`config.mk`:
```
export PLATFORM = ihp-sg13g2
export DESIGN_NAME = jk_cmd_seq_flat
export DESIGN_NICKNAME = d
export VERILOG_FILES = /design/src/rtl/jk_cmd_seq_if.sv /design/src/rtl/jk_cmd_seq.sv /design/src/flat_wrapper.sv
export SDC_FILE = /design/constraint.sdc
export NUM_CORES = 1
export LEC_CHECK = 0
export BUFFER_PORTS_ARGS = -buffer_cell sg13g2_buf_2
export CORE_MARGIN = 35
export CORE_UTILIZATION = 50
export DETAILED_ROUTE_END_ITERATION = 6
export GPL_ROUTABILITY_DRIVEN = 0
export GPL_TIMING_DRIVEN = 0
export PLACE_DENSITY = 0.71
export SYNTH_ARGS = -nofsm -noshare
export SYNTH_HDL_FRONTEND = slang
export SYNTH_SLANG_ARGS = --single-unit
export TNS_END_PERCENT = 5
```
`constraint.sdc`:
```
create_clock -name clk -period 1.25 [get_ports clk]
set_input_delay 0.125 -clock clk [delete_from_list [all_inputs] [get_ports clk]]
set_output_delay 0.125 -clock clk [all_outputs]
set_load 0.02 [all_outputs]
```
`src/rtl/jk_cmd_seq_if.sv`:
```
`default_nettype none
// ============================================================================
// Module      : jk_cmd_seq_if
// Description : Command channel between an upstream command source and
//               jk_cmd_seq. Valid/ready handshake carrying a {J,K} code and
//               a repeat count.
//   master : drives cmd_valid, cmd_jk, cmd_rpt; observes cmd_ready
//   slave  : observes cmd_valid, cmd_jk, cmd_rpt; drives cmd_ready
// Revision    : 1.0 - initial release
// ============================================================================
interface jk_cmd_seq_if #(
   parameter int RPT_W = 4
);
   logic             cmd_valid;
   logic             cmd_ready;
   logic [1:0]       cmd_jk;
   logic [RPT_W-1:0] cmd_rpt;

   modport master (output cmd_valid, output cmd_jk, output cmd_rpt, input  cmd_ready);
   modport slave  (input  cmd_valid, input  cmd_jk, input  cmd_rpt, output cmd_ready);
endinterface
`default_nettype wire

```
`src/rtl/jk_cmd_seq.sv`:
```
`default_nettype none
// ============================================================================
// Module      : jk_cmd_seq
// Description : Queues {J,K} commands in a small FIFO and plays each one onto
//               registered j/k outputs for cmd_rpt+1 consecutive cycles,
//               back to back, while tracking the downstream JK flip-flop
//               state in q_shadow.
//   clk      in   single clock, rising edge
//   rst      in   asynchronous reset, active low
//   cmd      slv  command channel (cmd_valid/cmd_ready/cmd_jk/cmd_rpt)
//   j, k     out  registered drive to downstream flip-flop
//   q_shadow out  registered model of the downstream flip-flop output
//   busy     out  high while a command is being driven
//   done     out  one-cycle pulse after the last queued command completes
//   level    out  FIFO occupancy, 0..DEPTH
// Parameters  : DEPTH (power of two, >= 2), RPT_W (repeat field width)
// Revision    : 1.0 - initial release
// ============================================================================
module jk_cmd_seq #(
   parameter int DEPTH = 4,
   parameter int RPT_W = 4
) (
   input  logic                   clk,
   input  logic                   rst,
   jk_cmd_seq_if.slave            cmd,
   output logic                   j,
   output logic                   k,
   output logic                   q_shadow,
   output logic                   busy,
   output logic                   done,
   output logic [$clog2(DEPTH):0] level
);

   localparam int c_ptr_w = $clog2(DEPTH);
   localparam int c_lvl_w = c_ptr_w + 1;
   localparam int c_ent_w = RPT_W + 2;
   localparam logic [c_lvl_w-1:0] c_full = c_lvl_w'(DEPTH);

   typedef enum logic [0:0] {
      S_IDLE  = 1'b0,
      S_DRIVE = 1'b1
   } state_t;

   logic [c_ent_w-1:0] r_mem [DEPTH];
   logic [c_ptr_w-1:0] r_wr_ptr;
   logic [c_ptr_w-1:0] r_rd_ptr;
   logic [c_lvl_w-1:0] r_level;
   logic [RPT_W-1:0]   r_cnt;
   state_t             r_state;

   logic               w_push;
   logic               w_slot_end;
   logic               w_pop;
   logic [c_ent_w-1:0] w_head;

   // Ready depends only on the registered level, so a pop while full frees
   // the slot for the following cycle, never the current one.
   assign cmd.cmd_ready = (r_level != c_full);
   assign w_push        = cmd.cmd_valid && cmd.cmd_ready;

   // A new command may be loaded whenever the output slot is free: either
   // nothing is running, or the running command is in its final cycle.
   assign w_slot_end = (r_state == S_IDLE) || (r_cnt == '0);
   assign w_pop      = w_slot_end && (r_level != '0);
   assign w_head     = r_mem[r_rd_ptr];
   assign level      = r_level;

   // Storage needs no reset; only entries below r_level are ever read.
   always_ff @(posedge clk) begin
      if (w_push) begin
         r_mem[r_wr_ptr] <= {cmd.cmd_jk, cmd.cmd_rpt};
      end
   end

   always_ff @(posedge clk or negedge rst) begin
      if (!rst) begin
         r_wr_ptr <= '0;
         r_rd_ptr <= '0;
         r_level  <= '0;
      end else begin
         if (w_push) r_wr_ptr <= r_wr_ptr + c_ptr_w'(1);
         if (w_pop)  r_rd_ptr <= r_rd_ptr + c_ptr_w'(1);
         case ({w_push, w_pop})
            2'b10:   r_level <= r_level + c_lvl_w'(1);
            2'b01:   r_level <= r_level - c_lvl_w'(1);
            default: r_level <= r_level;
         endcase
      end
   end

   always_ff @(posedge clk or negedge rst) begin
      if (!rst) begin
         r_state  <= S_IDLE;
         r_cnt    <= '0;
         j        <= 1'b0;
         k        <= 1'b0;
         q_shadow <= 1'b0;
         busy     <= 1'b0;
         done     <= 1'b0;
      end else begin
         done <= 1'b0;

         // Downstream flip-flop samples the j/k we drove during this cycle.
         case ({j, k})
            2'b01:   q_shadow <= 1'b0;
            2'b10:   q_shadow <= 1'b1;
            2'b11:   q_shadow <= ~q_shadow;
            default: q_shadow <= q_shadow;
         endcase

         case (r_state)
            S_IDLE: begin
               if (w_pop) begin
                  {j, k}  <= w_head[c_ent_w-1 -: 2];
                  r_cnt   <= w_head[RPT_W-1:0];
                  busy    <= 1'b1;
                  r_state <= S_DRIVE;
               end
            end
            S_DRIVE: begin
               if (r_cnt != '0) begin
                  r_cnt <= r_cnt - RPT_W'(1);
               end else if (w_pop) begin
                  {j, k} <= w_head[c_ent_w-1 -: 2];
                  r_cnt  <= w_head[RPT_W-1:0];
               end else begin
                  j       <= 1'b0;
                  k       <= 1'b0;
                  busy    <= 1'b0;
                  done    <= 1'b1;
                  r_state <= S_IDLE;
               end
            end
            default: begin
               j       <= 1'b0;
               k       <= 1'b0;
               busy    <= 1'b0;
               r_state <= S_IDLE;
            end
         endcase
      end
   end

endmodule
`default_nettype wire

```
`src/flat_wrapper.sv`:
```
// flat-port wrapper written by rule: the top's interface ports become plain ports
module jk_cmd_seq_flat 
#(
   parameter int DEPTH = 4,
   parameter int RPT_W = 4
)
  (clk, rst, j, k, q_shadow, busy, done, level, cmd_cmd_valid, cmd_cmd_jk, cmd_cmd_rpt, cmd_cmd_ready);
  jk_cmd_seq_if #(.RPT_W(RPT_W)) cmd_i ();
  input  logic clk;
  input  logic rst;
  output logic j;
  output logic k;
  output logic q_shadow;
  output logic busy;
  output logic done;
  output logic [$clog2(DEPTH):0] level;
  input wire logic [$bits(cmd_i.cmd_valid)-1:0] cmd_cmd_valid;
  input wire logic [$bits(cmd_i.cmd_jk)-1:0] cmd_cmd_jk;
  input wire logic [$bits(cmd_i.cmd_rpt)-1:0] cmd_cmd_rpt;
  output wire logic [$bits(cmd_i.cmd_ready)-1:0] cmd_cmd_ready;
  assign cmd_i.cmd_valid = cmd_cmd_valid;
  assign cmd_i.cmd_jk = cmd_cmd_jk;
  assign cmd_i.cmd_rpt = cmd_cmd_rpt;
  assign cmd_cmd_ready = cmd_i.cmd_ready;
  jk_cmd_seq #(.DEPTH(DEPTH), .RPT_W(RPT_W)) u_core (.clk(clk), .rst(rst), .cmd(cmd_i), .j(j), .k(k), .q_shadow(q_shadow), .busy(busy), .done(done), .level(level));
endmodule
```
==> qor.csv, run 1 <==
stage;metric;value;unit
cells_and_area;drive_gt1_frac;0.208;
job;maxCapViolCount;0;
synth;avgSynthCellArea;22.8;sq um
drt;drtIter0Drc;115;
sta;finalMaxSlewViolations;0;
power_and_ir_drop;p_leak;182;nW
run_status;status;complete, no violations;
place;portBuffers;17;
synth;synth_top_area_cell;dfrbpq_1;
synth;synth_comb_area_leader;multiplexers;
drt;drc;0;
synth;synth_top_area_frac;0.551;
global_routing;grt_pass1_vias;1432;
cells_and_area;nFillCells;337;
die;dieArea;24200;sq um
sta;max_freq;846;MHz
sta;period_needed;1180;ps
sta;setup_tns;0;ps
synth;ys_ff_latch;41;
setup_path;path_class;flip-flop to flip-flop;
setup_path;rr_worst_depth;7;
setup_path;cp_data_arrival_time;1290;ps
sta;fin_skew;4.41;ps
power_and_ir_drop;irDropWorstVdd;8.38;mV
sta;fin_crit_sh;0.946;
cts;htreeDepth;3;
setup_path;cp-end-kind;flip-flop;
drt;first_pass_iters;4;
drt;routedWlPerCell;25.7;microns
die;io_pins;18;
setup_path;cp.required;1350;ps
cells_and_area;final_cell_mix;dfrbpq_1, mux2_1, tiehi;
global_routing;grt.overflow.total;0;
die;rows;21;
cts;clk_latency;220;ps
cts;clk_path_buf_depth;2;
cts;cts_root_buffer;buf_4;
power_and_ir_drop;power.density_cell_area;1250;nW/um^2
die;core;6740;sq um
synth;synth-compound-area-share;0.0715;
synth;synth_xor_area_frac;0.0199;
cells_and_area;fin_nets;230;
sta;rsz0062_at_grt;no;
drt;vias;1344;
setup_path;reg2reg_to;u_core.r_mem[2][5];
cells_and_area;fin_util;0.632;
setup_path;startpoint_type;flip-flop;
cts;cts_num_sinks;41;
cells_and_area;final_common_cell;dfrbpq_1;
die;die_width;155;microns
synth;post_synth_num_cell_types;31;
synth;ys_seq_area_frac;0.551;
synth;synthCells;160;
die;nWellTaps;0;
synth;synthSimpleGateAreaFrac;0.109;
global_routing;antenna_found_initial;0;
drt;ant_nets;0;
setup_path;r2r_slack;70;ps
sta;drv_fanout;0;
cts;clk_pin_slew;50;ps
cts;cts_buffers;9;
setup_path;timing.rr.start;u_core.level[0];
sta;tightest_slew;224;ps
sta;slew_headroom;0.911;
synth;yosysWarnings;1;
sta;finalSetupViolCount;0;
cells_and_area;area.growth.synth_to_final;16.9;%
sta;hold_slack;80.2;ps
synth;synthMuxAreaShare;0.187;
synth;synth_area_leaders;dfrbpq_1, mux2_1, mux4_1, buf_16, o21ai_1;
setup_path;crit_fanout;8;
synth;synth_area;3650;sq um
global_routing;grt_max_degree;9;
place;dp_hpwl;4410;microns
die;die_h;155;microns
sta;finalHoldViolCount;0;
cts;cts_tree;done;
global_routing;grt_pass1_wl;9040;microns
die;start_util;0.541;
drt;routed_via_density;5.95;
cells_and_area;diodes;0;
global_routing;track_usage;0.0331;
min_path;hold_path_class;input pin to asynchronous set/reset pin;
drt;totalWireLength;5820;microns
where the power goes:
part / total, mW / switching (mW) / internal (mW)
combinational: 1.85 / 0.781 / 1.07
clock: 0.579 / 0.298 / 0.281
sequential: 2.91 / 0.260 / 2.65
synth_stat cells:
cell type,n
dfrbpq_1,41
mux2_1,25
o21ai_1,10
a21oi_1,7
nand2_1,7
a22oi_1,6
inv_1,6
mux4_1,6
nor2_1,6
and2_1,5
nor3_1,4
buf_2,3
nand2b_1,3
nand3_1,3
nor3_2,3
xnor2_1,3
a221oi_1,2
buf_1,2
buf_16,2
buf_4,2
nor2b_1,2
or4_1,2
xor2_1,2
a21o_1,1
and4_1,1
buf_8,1
nand2_2,1
nand3b_1,1
nor4_2,1
or3_1,1
tiehi,1
how the worst max path moves through the flow:
stage	start	to
final	u_core.level[0]	u_core.r_mem[2][5]
after global routing	u_core.level[0]	u_core.r_mem[2][5]
after CTS	u_core.level[1]	u_core.r_cnt[3]
after detailed placement	u_core.level[0]	u_core.r_mem[2][5]
after global placement	u_core.level[0]	u_core.r_mem[2][3]
after floorplan	u_core.level[0]	u_core.r_mem[0][0]
registers in the layout, summed over array words and instances (netlist names):
| register | cells |
|---|---|
| u_core.j | 1 |
| u_core.done | 1 |
| u_core.r_wr_ptr | 2 |
| u_core.r_state | 1 |
| u_core.k | 1 |
| u_core.busy | 1 |
| u_core.r_rd_ptr | 2 |
| u_core.level | 3 |
| u_core.q_shadow | 1 |
| u_core.r_mem | 24 |
| u_core.r_cnt | 4 |
logic make-up (layout without fill, tap and decap cells):
family / count (synthesis) / count (layout)
AO/OA/AOI/OAI: 26 / 26
buffers and inverters: 16 / 59
AND/OR/NAND/NOR: 40 / 40
XOR/XNOR: 5 / 5
other: 1 / 24
multiplexers: 31 / 31
flip-flops: 41 / 41
metrics by stage:
stage / area [sq um] / total power [mW] / std cells / worst slack, ps
final: 4260 / 5.34 / 226 / 67.4
after global routing: 4260 / 5.60 / 226 / 14.9
after CTS: 4240 / 5.36 / 225 / 15.4
after detailed placement: 4020 / 4.74 / 207 / -137
after global placement: 3970 / 4.63 / 200 / 72.4
after floorplan: 3820 / 4.27 / 183 / 186
metal layers:
layer	share of wire	up-vias	track usage	routed length (microns)
Metal5	0	-	0	0
Metal4	0.0053	0	0	31
Metal3	0.45	10	0.0556	2600
Metal2	0.55	614	0.0793	3180
Metal1	-	720	-	-
layout make-up:
class                   count  area (sq um)  area share
inverters                   6          32.7     0.00766
clock inverters             7          38.1     0.00894
flip-flops and latches     41          2010       0.471
plain buffers              10           185      0.0434
clock buffers               9           131      0.0306
multi-input cells         102          1420       0.333
repair buffers             27           272      0.0638
tie cells                  24           174      0.0409
repair_timing:
action / 4_1_cts / 5_1_grt
gates cloned: 0 / 0
resized for setup: 2 / 5
pin swaps: 2 / 1
hold buffers: 0 / 0
endpoints found under the hold margin: 0 / 0
setup buffers: 2 / 1
endpoints found under the setup margin: 18 / 22
critical path, stage by stage, from the launching register on:
cell      delay [ps]
dfrbpq_1         210
buf_8             80
buf_2            110
nand2b_1         100
o21ai_1          140
nor3_2           140
buf_8            120
mux2_1           160
(Power assumes the default switching activity.)
==> run 2, diff against run 1 <==
CORE_UTILIZATION = 35   (was 50)
PLACE_DENSITY = unset   (was 0.71)
==> run 2 against run 1 <==
Compared with the run above:
- global-route usage is 0.47 points lower
- first-iteration DRC count is 58% lower
- die area is 23% higher
- sequential power hardly changed
- critical endpoint is now u_core.r_mem[2][1]
- largest power group unchanged
==> qor.csv, run 2 (same netlist as run 1, synthesis figures left out) <==
stage;metric;value;unit
cells_and_area;final_cell_mix;dfrbpq_1, mux2_1, tiehi;
die;die_h;172;microns
setup_path;startpoint_type;flip-flop;
cts;cts_num_sinks;41;
global_routing;grt.overflow.total;0;
drt;totalWireLength;5860;microns
drt;routedWlPerCell;25.9;microns
cts;clk_latency;230;ps
cells_and_area;area.growth.synth_to_final;16.8;%
sta;tightest_slew;228;ps
setup_path;critPathSlowestCell;dfrbpq_1;
cells_and_area;drive_gt1_frac;0.199;
sta;max_freq;854;MHz
cts;holdBufCountCts;0;
setup_path;cp-end-kind;flip-flop;
die;core;10000;sq um
global_routing;grt_max_degree;9;
cells_and_area;fin_nets;230;
setup_path;cp.required;1360;ps
sta;period_needed;1170;ps
place;portBuffers;17;
cts;htreeDepth;3;
setup_path;slowest_delay;230;ps
setup_path;cp_data_arrival_time;1280;ps
cts;clk_pin_slew;50;ps
setup_path;crit_fanout;8;
cts;cts_buffers;9;
drt;vias;1295;
sta;finalMaxSlewViolations;0;
setup_path;rr_worst_depth;7;
job;maxCapViolCount;0;
sta;finalSetupViolCount;0;
cells_and_area;diodes;0;
setup_path;timing.rr.start;u_core.level[2];
cts;cts_root_buffer;buf_4;
drt;first_pass_iters;4;
die;dieArea;29600;sq um
die;start_util;0.365;
sta;rsz0062_at_grt;yes;
global_routing;grt_pass1_wl;9090;microns
sta;fin_crit_sh;0.937;
die;nWellTaps;0;
sta;setup_tns;0;ps
setup_path;worstPathCellList;buf_16, buf_2, nand2b_1, o21ai_1, nor3_2, buf_8, mux2_1;
global_routing;antenna_found_initial;0;
sta;slew_headroom;0.909;
drt;ant_nets;0;
power_and_ir_drop;power.density_cell_area;1250;nW/um^2
setup_path;path_class;flip-flop to flip-flop;
power_and_ir_drop;p_leak;382;nW
power_and_ir_drop;irDropWorstVdd;8.43;mV
min_path;hold_path_class;input pin to asynchronous set/reset pin;
drt;drc;0;
die;die_width;172;microns
die;io_pins;18;
cells_and_area;final_common_cell;dfrbpq_1;
setup_path;reg2reg_to;u_core.r_mem[2][1];
cts;clk_path_buf_depth;2;
cts;cts_tree;done;
drt;drtIter0Drc;48;
power_and_ir_drop;p_total;5.34;mW
drt;routed_via_density;5.73;
cells_and_area;largest_reg_flops;24;
sta;finalHoldViolCount;0;
sta;fin_skew;5.92;ps
cells_and_area;nFillCells;606;
place;dp_hpwl;4270;microns
sta;drv_fanout;0;
die;rows;26;
cells_and_area;largest-register;u_core.r_mem;
sta;hold_slack;96.0;ps
run_status;status;complete, no violations;
setup_path;r2r_slack;80;ps
global_routing;grt_pass1_vias;1429;
global_routing;track_usage;0.0285;
==> run 2: cell count changes in the layout (fill, tap and decap cells not counted) <==
cell and delta:
dfrbpq_2 -1, buf_2 -1, buf_1 +1, dfrbpq_1 +1
==> run 2: worst max-delay path by stage <==
stage	slack [ps]	endpoint	from	cells past startpoint
global placement	70	u_core.r_mem[2][3]	u_core.level[0]	5
CTS	-20	u_core.r_mem[1][4]	u_core.level[0]	7
finish	80	u_core.r_mem[2][1]	u_core.level[2]	7
detailed placement	-100	u_core.r_mem[0][3]	u_core.level[0]	6
floorplan	190	u_core.r_mem[0][0]	u_core.level[0]	5
global route	-10	u_core.r_cnt[3]	u_core.level[1]	7
==> run 2: layout make-up <==
cell class                      count  area [sq um]  share of cell area
Sequential cell                    41          2010               0.471
Multi-Input combinational cell    102          1420               0.333
Timing Repair Buffer               27           270              0.0635
Buffer                             10           185              0.0434
Tie cell                           24           174              0.0409
Clock buffer                        9           131              0.0307
Clock inverter                      7          38.1             0.00894
Inverter                            6          32.7             0.00767
==> run 2: per-stage QoR <==
step | util | cell area, sq um | std cells | setup WS, ps
final | 0.426 | 4260 | 226 | 79.1
after global routing | 0.426 | 4260 | 226 | -10.4
after floorplan | - | 3820 | 183 | 186
after CTS | 0.424 | 4240 | 225 | -15.1
after global placement | 0.397 | 3970 | 200 | 67.9
after detailed placement | 0.402 | 4020 | 207 | -104
==> run 2: where the power goes <==
| part | switching (mW) | internal, mW | total (mW) |
|---|---|---|---|
| clock network | 0.305 | 0.281 | 0.587 |
| registers | 0.255 | 2.65 | 2.91 |
| logic | 0.779 | 1.06 | 1.84 |
| total | 1.34 | 4.00 | 5.34 |
==> run 2: worst max-delay path: cells and delay by family (launching register included) <==
kind	cells	cell delay (ps)
flops	1	230
compound gates	1	200
simple gates	2	180
mux	1	130
buf+inv	3	300
==> run 2: layer usage <==
metal / GRT usage / up-vias / routed length (microns)
Metal1: - / 719 / -
Metal5: 0 / - / 0
Metal2: 0.0630 / 568 / 2970
Metal3: 0.0519 / 8 / 2860
Metal4: 0 / 0 / 37
==> run 2: timing repair <==
action / in CTS / in global routing
gates cloned: 0 / 0
setup buffers: 2 / 1
pin swaps: 2 / 1
setup endpoints to repair: 19 / 28
gates resized for setup: 1 / 4
==> run 3, diff against run 2 <==
GPL_TIMING_DRIVEN = unset   (was 0)
RECOVER_POWER = 100   (was unset)
==> run 3 against run 2 <==
Compared with the run above:
- die area unchanged
- highest routed layer unchanged
- critical path type unchanged
- critical path depth decreased by 3
- sequential share of layout area increased by 3.0 points
- via count decreased by 2.2%
- routed wire length decreased by 2.8%
- core utilization decreased by 2.6 points
- hold slack improved by 6.7 ps
==> qor.csv, run 3 (same netlist as run 1, synthesis figures left out) <==
stage;metric;value;unit
min_path;hold_path_class;input pin to flip-flop;
setup_path;startpoint_type;flip-flop;
power_and_ir_drop;p_total;5.01;mW
global_routing;grt_pass1_wl;8700;microns
die;io_pins;18;
die;start_util;0.365;
setup_path;cp-endpoint;u_core.level[0];
die;dieArea;29600;sq um
cells_and_area;final_cell_mix;dfrbpq_1, mux2_1, tiehi;
die;die_h;172;microns
power_and_ir_drop;p_leak;393;nW
setup_path;r2r_slack;130;ps
setup_path;rr_worst_depth;4;
global_routing;grt_pass1_vias;1360;
sta;finalSetupViolCount;0;
drt;routedWlPerCell;26.3;microns
setup_path;reg2reg_to;u_core.level[0];
sta;period_needed;1120;ps
cells_and_area;final_common_cell;dfrbpq_1;
sta;max_freq;892;MHz
cells_and_area;diodes;0;
sta;rsz0062_at_grt;no;
global_routing;track_usage;0.0277;
sta;slew_headroom;0.890;
die;core;10000;sq um
drt;vias;1266;
place;portBuffers;17;
drt;routed_via_density;5.83;
cts;clk_pin_slew;50;ps
drt;drtIter0Drc;50;
place;dpl.cell_count;201;
cts;cts_root_buffer;buf_4;
drt;first_pass_iters;4;
cts;cts_num_sinks;41;
cts;cts_buffers;9;
cells_and_area;fin_nets;221;
sta;tightest_slew;276;ps
drt;totalWireLength;5700;microns
cts;cts_setup_buffers;0;
cells_and_area;register_area;2010;sq um
sta;finalMaxSlewViolations;0;
cells_and_area;largest_reg_flops;24;
global_routing;grt.overflow.total;0;
global_routing;antenna_found_initial;0;
cells_and_area;area.growth.synth_to_final;9.70;%
cts;holdBufCountCts;0;
cts;clk_path_buf_depth;2;
setup_path;timing.rr.start;u_core.r_cnt[0];
sta;fin_crit_sh;0.897;
run_status;status;complete, no violations;
global_routing;grt_max_degree;9;
power_and_ir_drop;power.density_cell_area;1250;nW/um^2
sta;drv_fanout;0;
setup_path;cp-end-kind;flip-flop;
setup_path;path_class;flip-flop to flip-flop;
sta;fin_skew;5.58;ps
drt;ant_nets;0;
setup_path;cp.required;1330;ps
cells_and_area;fin_cells;217;
die;die_width;172;microns
setup_path;crit_start;u_core.r_cnt[0];
die;rows;26;
sta;finalHoldViolCount;0;
cts;cts_resized;0;
setup_path;cp_data_arrival_time;1200;ps
setup_path;crit_fanout;8;
cts;cts_tree;done;
die;nWellTaps;0;
cells_and_area;nFillCells;616;
cells_and_area;largest-register;u_core.r_mem;
place;dp_hpwl;4320;microns
cells_and_area;drive_gt1_frac;0.0922;
cts;htreeDepth;3;
cells_and_area;fin_util;0.400;
cts;clk_latency;230;ps
cells_and_area;multi_input_area;1400;sq um
power_and_ir_drop;irDropWorstVdd;8.54;mV
sta;setup_tns;0;ps
drt;drc;0;
job;maxCapViolCount;0;
## run 3: cell types whose count changed in the layout (fill, tap and decap cells not counted), moves of 2 or more
cell and delta:
buf_2 -14, buf_4 -3, buf_8 -3, buf_16 -2, buf_1 +13
## run 3: worst min path at each step
stage / start / endpoint / slack, ps / cells after the start
CTS: cmd_cmd_jk[0] / u_core.r_mem[1][4] / 90 / 2
finish: cmd_cmd_jk[0] / u_core.r_mem[1][4] / 100 / 2
global placement: u_core.busy / u_core.busy / 310 / 2
detailed placement: u_core.busy / u_core.busy / 300 / 2
floorplan: rst / u_core.busy / 220 / 0
global route: cmd_cmd_rpt[2] / u_core.r_mem[0][2] / 80 / 2
## run 3: area by class of cell
cell class / count / share of cell area
sequential: 41 / 0.502
multi-input combinational: 102 / 0.350
timing repair buffer: 28 / 0.0544
tie: 24 / 0.0435
clock buffer: 9 / 0.0326
clock inverter: 7 / 0.00952
inverter: 6 / 0.00816
## run 3: worst max-delay path, stage by stage, from the launching register on
cell      delay, ps
dfrbpq_1        230
or4_1           320
and2_1          190
and2_1          100
nor4_1          130
## run 3: routing by layer
metal | share of wire | routed length (microns) | global-route usage | vias to the layer above
Metal4 | 0.0068 | 39 | 0 | 0
Metal2 | 0.49 | 2800 | 0.0613 | 554
Metal5 | 0 | 0 | 0 | -
Metal3 | 0.50 | 2860 | 0.0503 | 11
Metal1 | - | - | - | 701
## run 3: report_power, final
part / internal, mW / total (mW) / switching (mW)
Clock: 0.281 / 0.582 / 0.301
Combinational: 0.813 / 1.45 / 0.633
Sequential: 2.65 / 2.98 / 0.329
## run 3: metrics by stage
step / cell area (sq um) / setup WS [ps] / hold WS [ps]
final: 4000 / 129 / 103
after global routing: 4000 / 41.5 / 84.4
after CTS: 4040 / 162 / 93.9
after detailed placement: 3870 / 182 / 303
after global placement: 3870 / 195 / 305
after floorplan: 3820 / 186 / 222
